===== src/rtl/calc_pkg.sv =====
// calc_pkg: shared state codes, opcodes and operand width for the calculator core
package calc_pkg;
    localparam int CALC_N_BITS = 4;
    typedef enum logic [2:0] {
        S_LOAD_A  = 3'd0,
        S_LOAD_B  = 3'd1,
        S_LOAD_OP = 3'd2,
        S_EXEC    = 3'd3,
        S_SHOW    = 3'd4
    } calc_state_t;
    localparam logic [1:0] OP_ADD = 2'b00;
    localparam logic [1:0] OP_SUB = 2'b01;
    localparam logic [1:0] OP_MUL = 2'b10;
    localparam logic [1:0] OP_DIV = 2'b11;
endpackage


===== src/rtl/calc_fsm_core_if.sv =====
// calc_fsm_core_if: switch/button entry and display/LED status bundle of the calculator core
interface calc_fsm_core_if #(parameter int N_BITS = calc_pkg::CALC_N_BITS);
    logic [N_BITS-1:0]   sw_in;
    logic                enter;
    logic [2*N_BITS-1:0] result;
    logic [N_BITS-1:0]   rem;
    logic                neg;
    logic                err;
    logic                busy;
    logic                done;
    logic [2:0]          state;
    modport master (output sw_in, enter, input result, rem, neg, err, busy, done, state);
    modport slave (input sw_in, enter, output result, rem, neg, err, busy, done, state);
endinterface


===== src/rtl/calc_iter_unit.sv =====
// calc_iter_unit: iterative shift-add multiplier / restoring divider, one bit per cycle
module calc_iter_unit import calc_pkg::*; #(parameter int N_BITS = CALC_N_BITS) (
    input  logic                clk,
    input  logic                reset,
    input  logic                start,
    input  logic                is_div,
    input  logic [N_BITS-1:0]   a,
    input  logic [N_BITS-1:0]   b,
    output logic                valid,
    output logic [2*N_BITS-1:0] prod_quot,
    output logic [N_BITS-1:0]   rem
);
    localparam int CW = $clog2(N_BITS);
    logic                run, div;
    logic [CW-1:0]       cnt;
    logic [2*N_BITS-1:0] acc, mc, acc_n;
    logic [N_BITS-1:0]   mp, dvs, pr, q, pr_n, q_n;
    logic [N_BITS:0]     sh, diff;
    // valid and the final step values are combinational so the caller can latch them on the last iteration edge
    always_comb begin
        acc_n     = acc + (mp[0] ? mc : '0);
        sh        = {pr, q[N_BITS-1]};
        diff      = sh - {1'b0, dvs};
        pr_n      = diff[N_BITS] ? sh[N_BITS-1:0] : diff[N_BITS-1:0];
        q_n       = {q[N_BITS-2:0], ~diff[N_BITS]};
        valid     = run && cnt == CW'(N_BITS - 1);
        prod_quot = div ? {{N_BITS{1'b0}}, q_n} : acc_n;
        rem       = div ? pr_n : '0;
    end
    always_ff @(posedge clk)
        if (reset) begin
            run <= 1'b0;
            div <= 1'b0;
            cnt <= '0;
            acc <= '0;
            mc  <= '0;
            mp  <= '0;
            dvs <= '0;
            pr  <= '0;
            q   <= '0;
        end else if (start) begin
            run <= 1'b1;
            div <= is_div;
            cnt <= '0;
            acc <= '0;
            mc  <= {{N_BITS{1'b0}}, a};
            mp  <= b;
            dvs <= b;
            pr  <= '0;
            q   <= a;
        end else if (run) begin
            run <= !valid;
            cnt <= cnt + 1'b1;
            acc <= acc_n;
            mc  <= mc << 1;
            mp  <= mp >> 1;
            pr  <= pr_n;
            q   <= q_n;
        end
endmodule


===== src/rtl/calc_fsm_core.sv =====
// calc_fsm_core: operand/operator entry FSM with add/sub and iterative mul/div execution
module calc_fsm_core import calc_pkg::*; #(parameter int N_BITS = CALC_N_BITS) (
    input logic            clk,
    input logic            reset,
    calc_fsm_core_if.slave bus
);
    localparam int W = 2 * N_BITS;
    calc_state_t       state;
    logic              enter_q, enter_edge, start, iter, iu_valid, neg, err, busy, done;
    logic [N_BITS-1:0] a, b, rem, iu_rem;
    logic [1:0]        op;
    logic [W-1:0]      result, echo, alu, aw, bw, iu_pq;
    always_comb begin
        enter_edge = bus.enter & ~enter_q;
        echo       = {{N_BITS{1'b0}}, bus.sw_in};
        aw         = {{N_BITS{1'b0}}, a};
        bw         = {{N_BITS{1'b0}}, b};
        alu        = op == OP_ADD ? aw + bw : op == OP_SUB ? (a < b ? bw - aw : aw - bw) : '0;
        iter       = op == OP_MUL || (op == OP_DIV && b != '0);
        // launch on the LOAD_OP edge so EXEC spends exactly N_BITS cycles iterating
        start      = state == S_LOAD_OP && enter_edge
                     && (bus.sw_in[1:0] == OP_MUL || (bus.sw_in[1:0] == OP_DIV && b != '0));
    end
    calc_iter_unit #(.N_BITS(N_BITS)) u_iter (
        .clk       (clk),
        .reset     (reset),
        .start     (start),
        .is_div    (bus.sw_in[0]),
        .a         (a),
        .b         (b),
        .valid     (iu_valid),
        .prod_quot (iu_pq),
        .rem       (iu_rem)
    );
    always_ff @(posedge clk)
        if (reset) begin
            state   <= S_LOAD_A;
            enter_q <= 1'b0;
            a       <= '0;
            b       <= '0;
            op      <= '0;
            result  <= '0;
            rem     <= '0;
            neg     <= 1'b0;
            err     <= 1'b0;
            busy    <= 1'b0;
            done    <= 1'b0;
        end else begin
            enter_q <= bus.enter;
            case (state)
                S_LOAD_A, S_LOAD_B, S_LOAD_OP: begin
                    result <= echo;
                    if (enter_edge) begin
                        if (state == S_LOAD_A) a <= bus.sw_in;
                        if (state == S_LOAD_B) b <= bus.sw_in;
                        if (state == S_LOAD_OP) op <= bus.sw_in[1:0];
                        busy  <= state == S_LOAD_OP;
                        state <= state == S_LOAD_A ? S_LOAD_B : state == S_LOAD_B ? S_LOAD_OP : S_EXEC;
                    end
                end
                S_EXEC: if (!iter || iu_valid) begin
                    result <= iter ? iu_pq : alu;
                    rem    <= iter ? iu_rem : '0;
                    neg    <= op == OP_SUB && a < b;
                    err    <= op == OP_DIV && b == '0;
                    busy   <= 1'b0;
                    done   <= 1'b1;
                    state  <= S_SHOW;
                end
                S_SHOW: if (enter_edge) begin
                    a      <= '0;
                    b      <= '0;
                    op     <= '0;
                    rem    <= '0;
                    neg    <= 1'b0;
                    err    <= 1'b0;
                    result <= echo;
                    done   <= 1'b0;
                    state  <= S_LOAD_A;
                end
                default: state <= S_LOAD_A;
            endcase
        end
    assign bus.result = result;
    assign bus.rem    = rem;
    assign bus.neg    = neg;
    assign bus.err    = err;
    assign bus.busy   = busy;
    assign bus.done   = done;
    assign bus.state  = state;
endmodule


===== src/flat_wrapper.sv =====
// flat-port wrapper written by rule: the top's interface ports become plain ports
module calc_fsm_core_flat import calc_pkg::*;
#(parameter int N_BITS = CALC_N_BITS)
  (clk, reset, bus_sw_in, bus_enter, bus_result, bus_rem, bus_neg, bus_err, bus_busy, bus_done, bus_state);
  calc_fsm_core_if #(.N_BITS(N_BITS)) bus_i ();
  input logic clk;
  input logic reset;
  input wire logic [$bits(bus_i.sw_in)-1:0] bus_sw_in;
  input wire logic [$bits(bus_i.enter)-1:0] bus_enter;
  output wire logic [$bits(bus_i.result)-1:0] bus_result;
  output wire logic [$bits(bus_i.rem)-1:0] bus_rem;
  output wire logic [$bits(bus_i.neg)-1:0] bus_neg;
  output wire logic [$bits(bus_i.err)-1:0] bus_err;
  output wire logic [$bits(bus_i.busy)-1:0] bus_busy;
  output wire logic [$bits(bus_i.done)-1:0] bus_done;
  output wire logic [$bits(bus_i.state)-1:0] bus_state;
  assign bus_i.sw_in = bus_sw_in;
  assign bus_i.enter = bus_enter;
  assign bus_result = bus_i.result;
  assign bus_rem = bus_i.rem;
  assign bus_neg = bus_i.neg;
  assign bus_err = bus_i.err;
  assign bus_busy = bus_i.busy;
  assign bus_done = bus_i.done;
  assign bus_state = bus_i.state;
  calc_fsm_core #(.N_BITS(N_BITS)) u_core (.clk(clk), .reset(reset), .bus(bus_i));
endmodule

===== config.mk =====
export PLATFORM = asap7
export DESIGN_NAME = calc_fsm_core_flat
export DESIGN_NICKNAME = d
export VERILOG_FILES = /design/src/rtl/calc_pkg.sv /design/src/rtl/calc_fsm_core_if.sv /design/src/rtl/calc_iter_unit.sv /design/src/rtl/calc_fsm_core.sv /design/src/flat_wrapper.sv
export SDC_FILE = /design/constraint.sdc
export NUM_CORES = 1
export LEC_CHECK = 0
export ABC_AREA = 1
export BUFFER_PORTS_ARGS = -buffer_cell BUFx4_ASAP7_75t_R
export CAP_MARGIN = 20
export CORE_MARGIN = 1
export CORE_UTILIZATION = 40
export CORNER = WC
export DETAILED_ROUTE_END_ITERATION = 8
export GPL_ROUTABILITY_DRIVEN = 0
export GPL_TIMING_DRIVEN = 0
export HOLD_SLACK_MARGIN = 12.0
export SYNTH_ARGS = -nofsm -noshare
export SYNTH_HDL_FRONTEND = slang
export SYNTH_SLANG_ARGS = --single-unit

===== constraint.sdc =====
# times in ps, capacitances in fF
create_clock -name clk -period 476 [get_ports clk]
set_input_delay 95.2 -clock clk [delete_from_list [all_inputs] [get_ports clk]]
set_output_delay 95.2 -clock clk [all_outputs]
set_load 1 [all_outputs]

==> impl_metrics.toml, run 1 <==
[run_status]
status = "finished with violations"
violations = "setup timing"

[critical_path]
r2r_cells = 13
crit_arrival_ps = 566
crit_top_cell = "FAx1"
crit_chain = "BUFx6f -> INVx5 -> NAND2x2 -> FAx1 -> INVx1 -> FAx1 -> INVx1 -> FAx1 -> AO21x1 -> AOI21x1 -> OAI21x1 -> OAI21x1 -> AOI21x1"
critPathBufInv = 4
reg2reg_from = "u_core.b[0]"
startpoint_type = "flip-flop"
critical_path_class = "flip-flop to flip-flop"
slowest_stage = "DFFHQNx1"
slowest_delay_ps = 85
end_kind = "flip-flop"
rrSetupSlack_ps = -3
crit_family = "compound AO/OA/AOI/OAI gates"
worst-path-max-fanout = 4
r2r-end = "u_core.bus.result[3]"
cp_data_required_time_ps = 563

[synthesis]
ys_warn_count = 1
synth_comb_area_leader = "compound AO/OA/AOI/OAI gates"
synth_fp_nets = 540
synth-xor-area-share = 0.0261
mappedNetlistArea_um2 = 61.3
seq_area_frac_synth = 0.314
yosys.area_share.simple = 0.254
avgSynthCellArea_um2 = 0.117
ys_seq_elements = 66
netlist_instances = 526
synth_cell_types = 33
synthAdderAreaFrac = 0.0297
synth-compound-area-share = 0.281

[timing]
min_period_over_period = 1.01
slew_headroom = 0.644
setup_viol = 1
setup_ws_ps = -3.43
worstMarginPinSlew_ps = 114
finalHoldWorstSlack_ps = 39.2
slew_viol_final = 0
skew_ps = 7.61
max_freq_mhz = 2090
period_minus_slack_ps = 479
finalHoldViolCount = 0
rsz0062_at_grt = "true"

[global_route]
grt_pass1_wl_mm = 2.01
grt_use_total = 0.0770
grt_pass1_vias = 4137
grt_max_degree = 14
grt_overflow = 0

[power_and_ir_drop]
powerDensity_nw_per_um2 = 5070
peakVddDrop_mv = 1.92
finalPower_uw = 364
power_leakage_uw = 0.992

[floorplanning]
fp.dieH_um = 14.4
initial_core_util = 0.410
io_pins = 26
rows = 45
die_w_um = 14.4
die_area_um2 = 207
coreArea_um2 = 150

[layout]
drive_gt1_frac = 0.326
multi_input_area_um2 = 36.5
final_cell_mix = "INVx1, DFFHQNx1, NAND2x1, AOI21x1"
fin_cells = 679
num_antenna_cells = 0
final_common_cell = "INVx1"
final-seq-area_um2 = 19.3
nets = 598
finalInstanceArea_um2 = 71.7
fill_cells = 807
area_growth_pct = 16.9
utilization = 0.479

[worst_hold_path]
min_path_type = "primary input to flip-flop"
whs_endpoint = "u_core.enter_q"
min_from = "bus_enter"
min_path_cells = 2

[drt]
via_per_inst = 6.37
vias = 4322
wirelength_mm = 1.26
final_antenna_net_count = 0
drt_iter0_drc = 61
drtPass1Iterations = 4
route.detailed.drc = 0
post_drt_wl_per_cell_um = 1.85

[placement]
place_area_um2 = 66.4
portBuffers = 24
dp_cells = 640
dp_hpwl_um = 962

[clocking]
clk_latency_ps = 96
cts_buffers = 9
tritoncts = "done"
clockRootBuffer = "BUFx4"
cts_max_level = 3
clockBufferDepth = 2
hold_buffers = 0
cts.clk_slew.worst_paths_ps = 38
clock_sinks = 66

[flow_run]
maxCapViolations = 0
## flip-flops by register name, indices dropped and copies added (netlist names), 3 cells and up
name,flops
u_core.bus.result,8
u_core.u_iter.acc,8
u_core.u_iter.mc,8
u_core.a,4
u_core.b,4
u_core.bus.rem,4
u_core.u_iter.dvs,4
u_core.u_iter.mp,4
u_core.u_iter.pr,4
u_core.u_iter.q,4
u_core.bus.state,3
## area by class of cell
| cell class | count | area share |
|---|---|---|
| Tap cell | 90 | 0.0366 |
| Clock inverter | 3 | 0.00691 |
| Buffer | 24 | 0.0266 |
| Clock buffer | 13 | 0.0372 |
| Timing Repair Buffer | 47 | 0.0575 |
| Inverter | 86 | 0.0565 |
| Multi-Input combinational cell | 350 | 0.509 |
| Sequential cell | 66 | 0.269 |
## worst max-delay path by stage
stage | from | to | slack (ps) | cells past startpoint
2_1_floorplan | u_core.a[0] | u_core.bus.result[3] | 3 | 12
3_3_place_gp | u_core.b[3] | u_core.bus.done | -33 | 9
3_5_place_dp | u_core.a[0] | u_core.bus.result[3] | -36 | 12
4_1_cts | u_core.b[0] | u_core.bus.result[3] | -3 | 13
5_1_grt | u_core.b[0] | u_core.bus.result[3] | -20 | 13
6_report | u_core.b[0] | u_core.bus.result[3] | -3 | 13
## routing by layer
metal / vias up / routed length (um) / track usage / share of wire
M5: 0 / 24 / 0.0229 / 0.019
M2: 2357 / 547 / 0.184 / 0.44
M3: 151 / 599 / 0.149 / 0.48
M6: 0 / 0 / 0 / 0
M7: - / 0 / 0 / 0
M4: 24 / 82 / 0.0195 / 0.065
M1: 1790 / - / - / -
## synth_stat cells
| cell type | n | share of area |
|---|---|---|
| AND2x2 | 23 | 0.033 |
| AND2x4 | 1 | 0.0024 |
| AND3x1 | 21 | 0.030 |
| AND4x1 | 1 | 0.0017 |
| AND4x2 | 1 | 0.0019 |
| AO21x1 | 41 | 0.058 |
| AO22x1 | 1 | 0.0021 |
| AOI211x1 | 3 | 0.0086 |
| AOI21x1 | 47 | 0.089 |
| AOI22x1 | 3 | 0.0071 |
| BUFx2 | 20 | 0.024 |
| BUFx3 | 2 | 0.0029 |
| BUFx4f | 1 | 0.0019 |
| BUFx6f | 1 | 0.0024 |
| DFFHQNx1 | 66 | 0.31 |
| FAx1 | 7 | 0.023 |
| INVx1 | 76 | 0.054 |
| INVx2 | 8 | 0.0076 |
| INVx3 | 2 | 0.0024 |
| MAJx2 | 3 | 0.0064 |
| NAND2x1 | 63 | 0.090 |
| NAND2x2 | 3 | 0.0071 |
| NAND3x1 | 3 | 0.0078 |
| NOR2x1 | 43 | 0.061 |
| NOR2x2 | 2 | 0.0048 |
| OA211x2 | 7 | 0.013 |
| OA21x2 | 31 | 0.052 |
| OAI21x1 | 23 | 0.044 |
| OAI22x1 | 3 | 0.0071 |
| OR2x2 | 1 | 0.0014 |
| OR3x1 | 9 | 0.013 |
| XNOR2x2 | 4 | 0.010 |
| XOR2x2 | 6 | 0.016 |
## through the flow
stage,setup slack (ps),TNS (ps)
after floorplan,2.87,0
after global placement,-32.7,-424
after detailed placement,-35.8,-471
after CTS,-3.15,-3.15
after global routing,-20.1,-20.7
final,-3.43,-3.43
## power by group
group | switching (uW) | internal (uW)
clock network | 55.1 | 95.4
registers | 4.42 | 136
logic | 39.9 | 32.0
total | 99.4 | 263
## timing repair
| item | 4_1_cts | 5_1_grt |
|---|---|---|
| setup endpoints to repair | 30 | 35 |
| resized for setup | 11 | 8 |
| pin swaps | 4 | 10 |
| setup buffers | 11 | 12 |
## kinds of logic (layout without fill, tap and decap cells)
kind of cell    after synthesis  after routing
compound gates              159            159
xor+xnor                     10             10
fa+ha+maj                    10             10
buf+inv                     110            173
flops                        66             66
simple gates                171            171
No activity file was read; power rests on OpenSTA's default activity.
==> run 2, diff against run 1 <==
--- a/config.mk
+++ b/config.mk
@@ -5,7 +5,6 @@
 export SDC_FILE = /design/constraint.sdc
 export NUM_CORES = 1
 export LEC_CHECK = 0
-export ABC_AREA = 1
 export BUFFER_PORTS_ARGS = -buffer_cell BUFx4_ASAP7_75t_R
 export CAP_MARGIN = 20
 export CORE_MARGIN = 1
==> impl_metrics.toml, run 2 <==
[synthesis]
ys_async_sr_fraction = 0
synth_top_area_frac = 0.312
synth_ff_type = "DFFHQNx1"
synth_area_leaders = "DFFHQNx1, NAND2x1, OA211x2"
yosys.area.top_type = "DFFHQNx1"
avgSynthCellArea_um2 = 0.121
ys_warn_count = 1
synth_commonest_cells = "DFFHQNx1, INVx1, BUFx2"
synth_fp_nets = 525
synth.most_common_cell = "DFFHQNx1"
netlist_instances = 511
synth_cell_types = 39
mappedNetlistArea_um2 = 61.7
seq_area_frac_synth = 0.312
ys_seq_elements = 66

[power_and_ir_drop]
share_comb_of_total_power = 0.143
swShare = 0.236
internal_power_uw = 229
power_leakage_uw = 1.07
powerDensity_nw_per_um2 = 4230
clockPowerShare = 0.407
p_seq_frac = 0.450
p_switching_uw = 71.2
finalPower_uw = 302
peakVddDrop_mv = 2.08

[flow_run]
maxCapViolations = 0

[critical_path]
r2r-end = "u_core.bus.result[3]"
rrSetupSlack_ps = -16
critical_path_class = "flip-flop to flip-flop"
worst-path-max-fanout = 5
reg2reg_from = "u_core.a[0]"
crit_arrival_ps = 582
end_kind = "flip-flop"
r2r_cells = 10
startpoint_type = "flip-flop"
cp_data_required_time_ps = 566

[worst_hold_path]
min_path_type = "primary input to flip-flop"
whs_endpoint = "u_core.u_iter.q[0]"
min_from = "reset"
min_path_cells = 2

[timing]
skew_ps = 6.42
slew_viol_final = 0
min_period_over_period = 1.03
worstMarginPinSlew_ps = 114
max_freq_mhz = 2030
finalSetupTns_ps = -23.6
rsz0062_at_grt = "true"
setup_viol = 2
finalHoldViolCount = 0
slew_headroom = 0.644
period_minus_slack_ps = 492
finalHoldWorstSlack_ps = 34.3
setup_ws_ps = -16.1

[drt]
route.detailed.drc = 0
final_antenna_net_count = 0
dr_wl_m3_um = 677
vias = 4485
post_drt_wl_per_cell_um = 2.00
routed-wl-m4_um = 113
wirelength_mm = 1.32
drtPass1Iterations = 4
drt-m2-wl_um = 513
via_per_inst = 6.80
drt_iter0_drc = 75

[global_route]
grt_max_degree = 12
grt_overflow = 0
grt_use_total = 0.0788
grt_pass1_wl_mm = 2.09
grt_pass1_vias = 4254

[layout]
final_common_cell = "DFFHQNx1"
fill_cells = 831
fin_cells = 660
biggestRegsByFlops = "u_core.bus.result x8, u_core.u_iter.acc x8, u_core.u_iter.mc x8"
drive_gt1_frac = 0.468
final_cell_mix = "DFFHQNx1, BUFx2, INVx1, NAND2x1"
nets = 579
num_antenna_cells = 0
utilization = 0.474
area_growth_pct = 15.4

[run_status]
status = "finished with violations"
violations = "setup timing"

[floorplanning]
initial_core_util = 0.411
rows = 45
io_pins = 26
die_area_um2 = 208
coreArea_um2 = 150
die_w_um = 14.4
fp.dieH_um = 14.4

[clocking]
cts_max_level = 3
clk_latency_ps = 93
cts_buffers = 9
clock_sinks = 66
clockRootBuffer = "BUFx4"
hold_buffers = 0
tritoncts = "done"
clockBufferDepth = 2
cts.clk_slew.worst_paths_ps = 35

[placement]
dp_hpwl_um = 979
portBuffers = 25
dp_cells = 626
-- run 2: cell types whose count changed in the layout (fill, tap and decap cells not counted), moves of 9 or more --
cell / previous run / this run
AND3x1: 19 / 8
AO21x1: 41 / 28
AOI21x1: 47 / 10
BUFx2: 42 / 59
BUFx3: 3 / 12
INVx1: 72 / 53
NAND2x1: 61 / 47
NOR2x1: 42 / 26
OA211x2: 7 / 34
OAI21x1: 23 / 10
OR3x1: 9 / 18
XNOR2x2: 4 / 15
-- run 2: worst max-delay path: stages (launching register included) --
cell and delay, ps:
DFFHQNx1 85, BUFx6f 36, OR2x2 37, FAx1 30, INVx1 30, FAx1 34, INVx1 30, FAx1 64
AO21x1 41, OR4x1 62, OA31x2 39
-- run 2: metrics by stage --
step,setup WS [ps],cell area [um2]
floorplan,-7.45,61.8
global placement,-46.1,67.0
detailed placement,-51.4,67.0
CTS,-22.4,70.6
global route,-38.3,71.3
finish,-16.1,71.3
-- run 2: cells by family (layout without fill, tap and decap cells) --
logic type / count (synthesis) / count (layout) / synth area share
XOR/XNOR: 23 / 23 / 0.0597
buffers and inverters: 117 / 176 / 0.115
AO/OA/AOI/OAI: 137 / 137 / 0.250
AND/OR/NAND/NOR: 152 / 152 / 0.222
flip-flops: 66 / 66 / 0.312
adder cells (fa/ha/maj): 16 / 16 / 0.0423
-- run 2: final cells by class --
| cell class | instances | area, um2 | area share |
|---|---|---|---|
| Timing Repair Buffer | 49 | 4.48 | 0.0628 |
| Tap cell | 90 | 2.62 | 0.0368 |
| Clock inverter | 1 | 0.0729 | 0.00102 |
| Sequential cell | 66 | 19.3 | 0.270 |
| Buffer | 52 | 4.20 | 0.0589 |
| Inverter | 59 | 2.68 | 0.0377 |
| Clock buffer | 15 | 2.30 | 0.0323 |
| Multi-Input combinational cell | 328 | 35.6 | 0.500 |
-- run 2: layer usage --
metal,vias to the layer above,part of all wire,GRT usage
M7,-,0,0
M4,21,0.085,0.0313
M3,215,0.51,0.166
M5,0,0.012,0.0128
M2,2464,0.39,0.171
M1,1785,-,-
M6,0,0,0
-- run 2: worst max-delay path by stage --
stage                                     from                   end  slack, ps  cells after the start
after floorplan           u_core.u_iter.dvs[0]     u_core.bus.rem[0]         -7                      9
after CTS                          u_core.b[0]  u_core.bus.result[3]        -22                      9
after global placement             u_core.b[0]  u_core.bus.result[3]        -46                      9
after detailed placement           u_core.b[0]  u_core.bus.result[3]        -51                      9
after global routing               u_core.a[0]  u_core.bus.result[3]        -38                     10
final                              u_core.a[0]  u_core.bus.result[3]        -16                     10
-- run 2: power groups by stage --
stage	clock (uW)	sequential [uW]	combinational, uW
5_1_grt	128	136	45.2
3_3_place_gp	0	141	39.1
3_5_place_dp	0	141	39.3
4_1_cts	124	136	41.7
6_report	123	136	43.2
2_1_floorplan	0	141	32.3
-- run 2: repair_timing --
action / 4_1_cts / 5_1_grt
resized for setup: 9 / 9
setup buffers: 16 / 8
pin swaps: 16 / 11
setup endpoints to repair: 18 / 14
==> run 3, diff against run 2 <==
--- a/config.mk
+++ b/config.mk
@@ -14,6 +14,8 @@
 export GPL_ROUTABILITY_DRIVEN = 0
 export GPL_TIMING_DRIVEN = 0
 export HOLD_SLACK_MARGIN = 12.0
+export SETUP_SLACK_MARGIN = 15.0
+export SLEW_MARGIN = 20
 export SYNTH_ARGS = -nofsm -noshare
 export SYNTH_HDL_FRONTEND = slang
 export SYNTH_SLANG_ARGS = --single-unit
==> impl_metrics.toml, run 3 (synthesized netlist as in run 2, its figures left out) <==
[layout]
area_growth_pct = 17.2
drive_gt1_frac = 0.482
fill_cells = 843
final_common_cell = "BUFx2"
final_cell_mix = "BUFx2, DFFHQNx1, INVx1, NAND2x1"
biggestRegsByFlops = "u_core.bus.result x8, u_core.u_iter.acc x8, u_core.u_iter.mc x8"
num_antenna_cells = 0
nets = 592
fin_cells = 673

[critical_path]
startpoint_type = "flip-flop"
end_kind = "flip-flop"
worst-path-max-fanout = 3
critical_path_class = "flip-flop to flip-flop"
r2r_cells = 10
cp_data_required_time_ps = 566
crit_arrival_ps = 580

[global_route]
grt_pass1_vias = 4225
grt_max_degree = 12
grt_pass1_wl_mm = 2.06
grt_overflow = 0
grt_use_total = 0.0786

[placement]
portBuffers = 25
dp_hpwl_um = 978
place_ws_ps = -41.0
dp_cells = 626

[timing]
slew_headroom = 0.649
setup_viol = 3
slew_viol_final = 0
period_minus_slack_ps = 490
worstMarginPinSlew_ps = 112
finalHoldViolCount = 0
rsz0062_at_grt = "true"
min_period_over_period = 1.03
skew_ps = 6.72
setup_ws_ps = -14.2
max_freq_mhz = 2040

[floorplanning]
initial_core_util = 0.411
die_area_um2 = 208
die_w_um = 14.4
fp.dieH_um = 14.4
rows = 45
io_pins = 26
coreArea_um2 = 150

[drt]
route.detailed.drc = 0
drtPass1Iterations = 4
wirelength_mm = 1.32
drt_iter0_drc = 96
via_per_inst = 6.71
final_antenna_net_count = 0
post_drt_wl_per_cell_um = 1.96
vias = 4516

[run_status]
violations = "setup timing"
status = "finished with violations"

[clocking]
cts_buffers = 9
hold_buffers = 0
clockBufferDepth = 2
tritoncts = "done"
cts_max_level = 3
clockRootBuffer = "BUFx4"
cts.clk_slew.worst_paths_ps = 35
clk_latency_ps = 94
clock_sinks = 66

[power_and_ir_drop]
power_leakage_uw = 1.09
peakVddDrop_mv = 2.11
powerDensity_nw_per_um2 = 4200

[flow_run]
maxCapViolations = 0

[worst_hold_path]
min_path_cells = 2
min_path_type = "primary input to flip-flop"
-- run 3: power by group --
group	total, uW	leakage [uW]	internal, uW	switching, uW
Sequential	135	0.170	133	2.53
Clock	123	0.0447	74.5	48.8
Combinational	45.4	0.876	23.7	20.7
Total	304	1.09	231	72.1
-- run 3: worst paths after layout --
path,start,end,slack (ps)
worst max register to register,u_core.a[0],u_core.bus.result[3],-14
worst max-delay path,u_core.a[0],u_core.bus.result[3],-14
worst min-delay path,reset,u_core.u_iter.q[0],33
worst min register to register,u_core.bus.result[5],u_core.bus.result[5],79
-- run 3: routing by layer --
metal / routed length, um / vias to the layer above / GRT usage
M1: - / 1811 / -
M2: 514 / 2476 / 0.168
M3: 676 / 194 / 0.166
M4: 101 / 35 / 0.0279
M5: 26 / 0 / 0.0175
M6: 0 / 0 / 0
M7: 0 / - / 0
-- run 3: worst max-delay path, cell delays in order, from the launching register on --
cell and delay (ps):
DFFHQNx1 78, BUFx3 36, OR2x2 39, FAx1 30, INVx1 28, FAx1 33
INVx1 31, FAx1 69, AO21x1 39, OR4x1 62, OA31x2 39
-- run 3: layout make-up --
| cell class | instances | area [um2] | area share |
|---|---|---|---|
| well taps | 90 | 2.62 | 0.0363 |
| flip-flops and latches | 66 | 19.3 | 0.266 |
| repair buffers | 61 | 5.45 | 0.0754 |
| clock buffers | 15 | 2.30 | 0.0318 |
| inverters | 59 | 2.67 | 0.0369 |
| clock inverters | 1 | 0.0729 | 0.00101 |
| multi-input cells | 328 | 35.7 | 0.494 |
| plain buffers | 53 | 4.26 | 0.0588 |
-- run 3: repair_timing --
item                                   4_1_cts  5_1_grt
pin swaps                                   19       10
gates resized for setup                     10        6
endpoints found under the hold margin        0        0
setup endpoints to repair                   26       26
setup buffers                               24       12
-- run 3: stage by stage --
stage / total power, uW / hold slack [ps] / cell area, um2 / setup TNS (ps) / util
after floorplan: 173 / 74.5 / 62.0 / -32.7 / -
after global placement: 181 / 78.9 / 67.2 / -463 / 0.447
after detailed placement: 181 / 79.3 / 67.2 / -464 / 0.447
after CTS: 304 / 30.4 / 71.2 / -34.3 / 0.474
after global routing: 311 / 27.2 / 72.3 / -108 / 0.482
final: 304 / 33.2 / 72.3 / -30.0 / 0.482
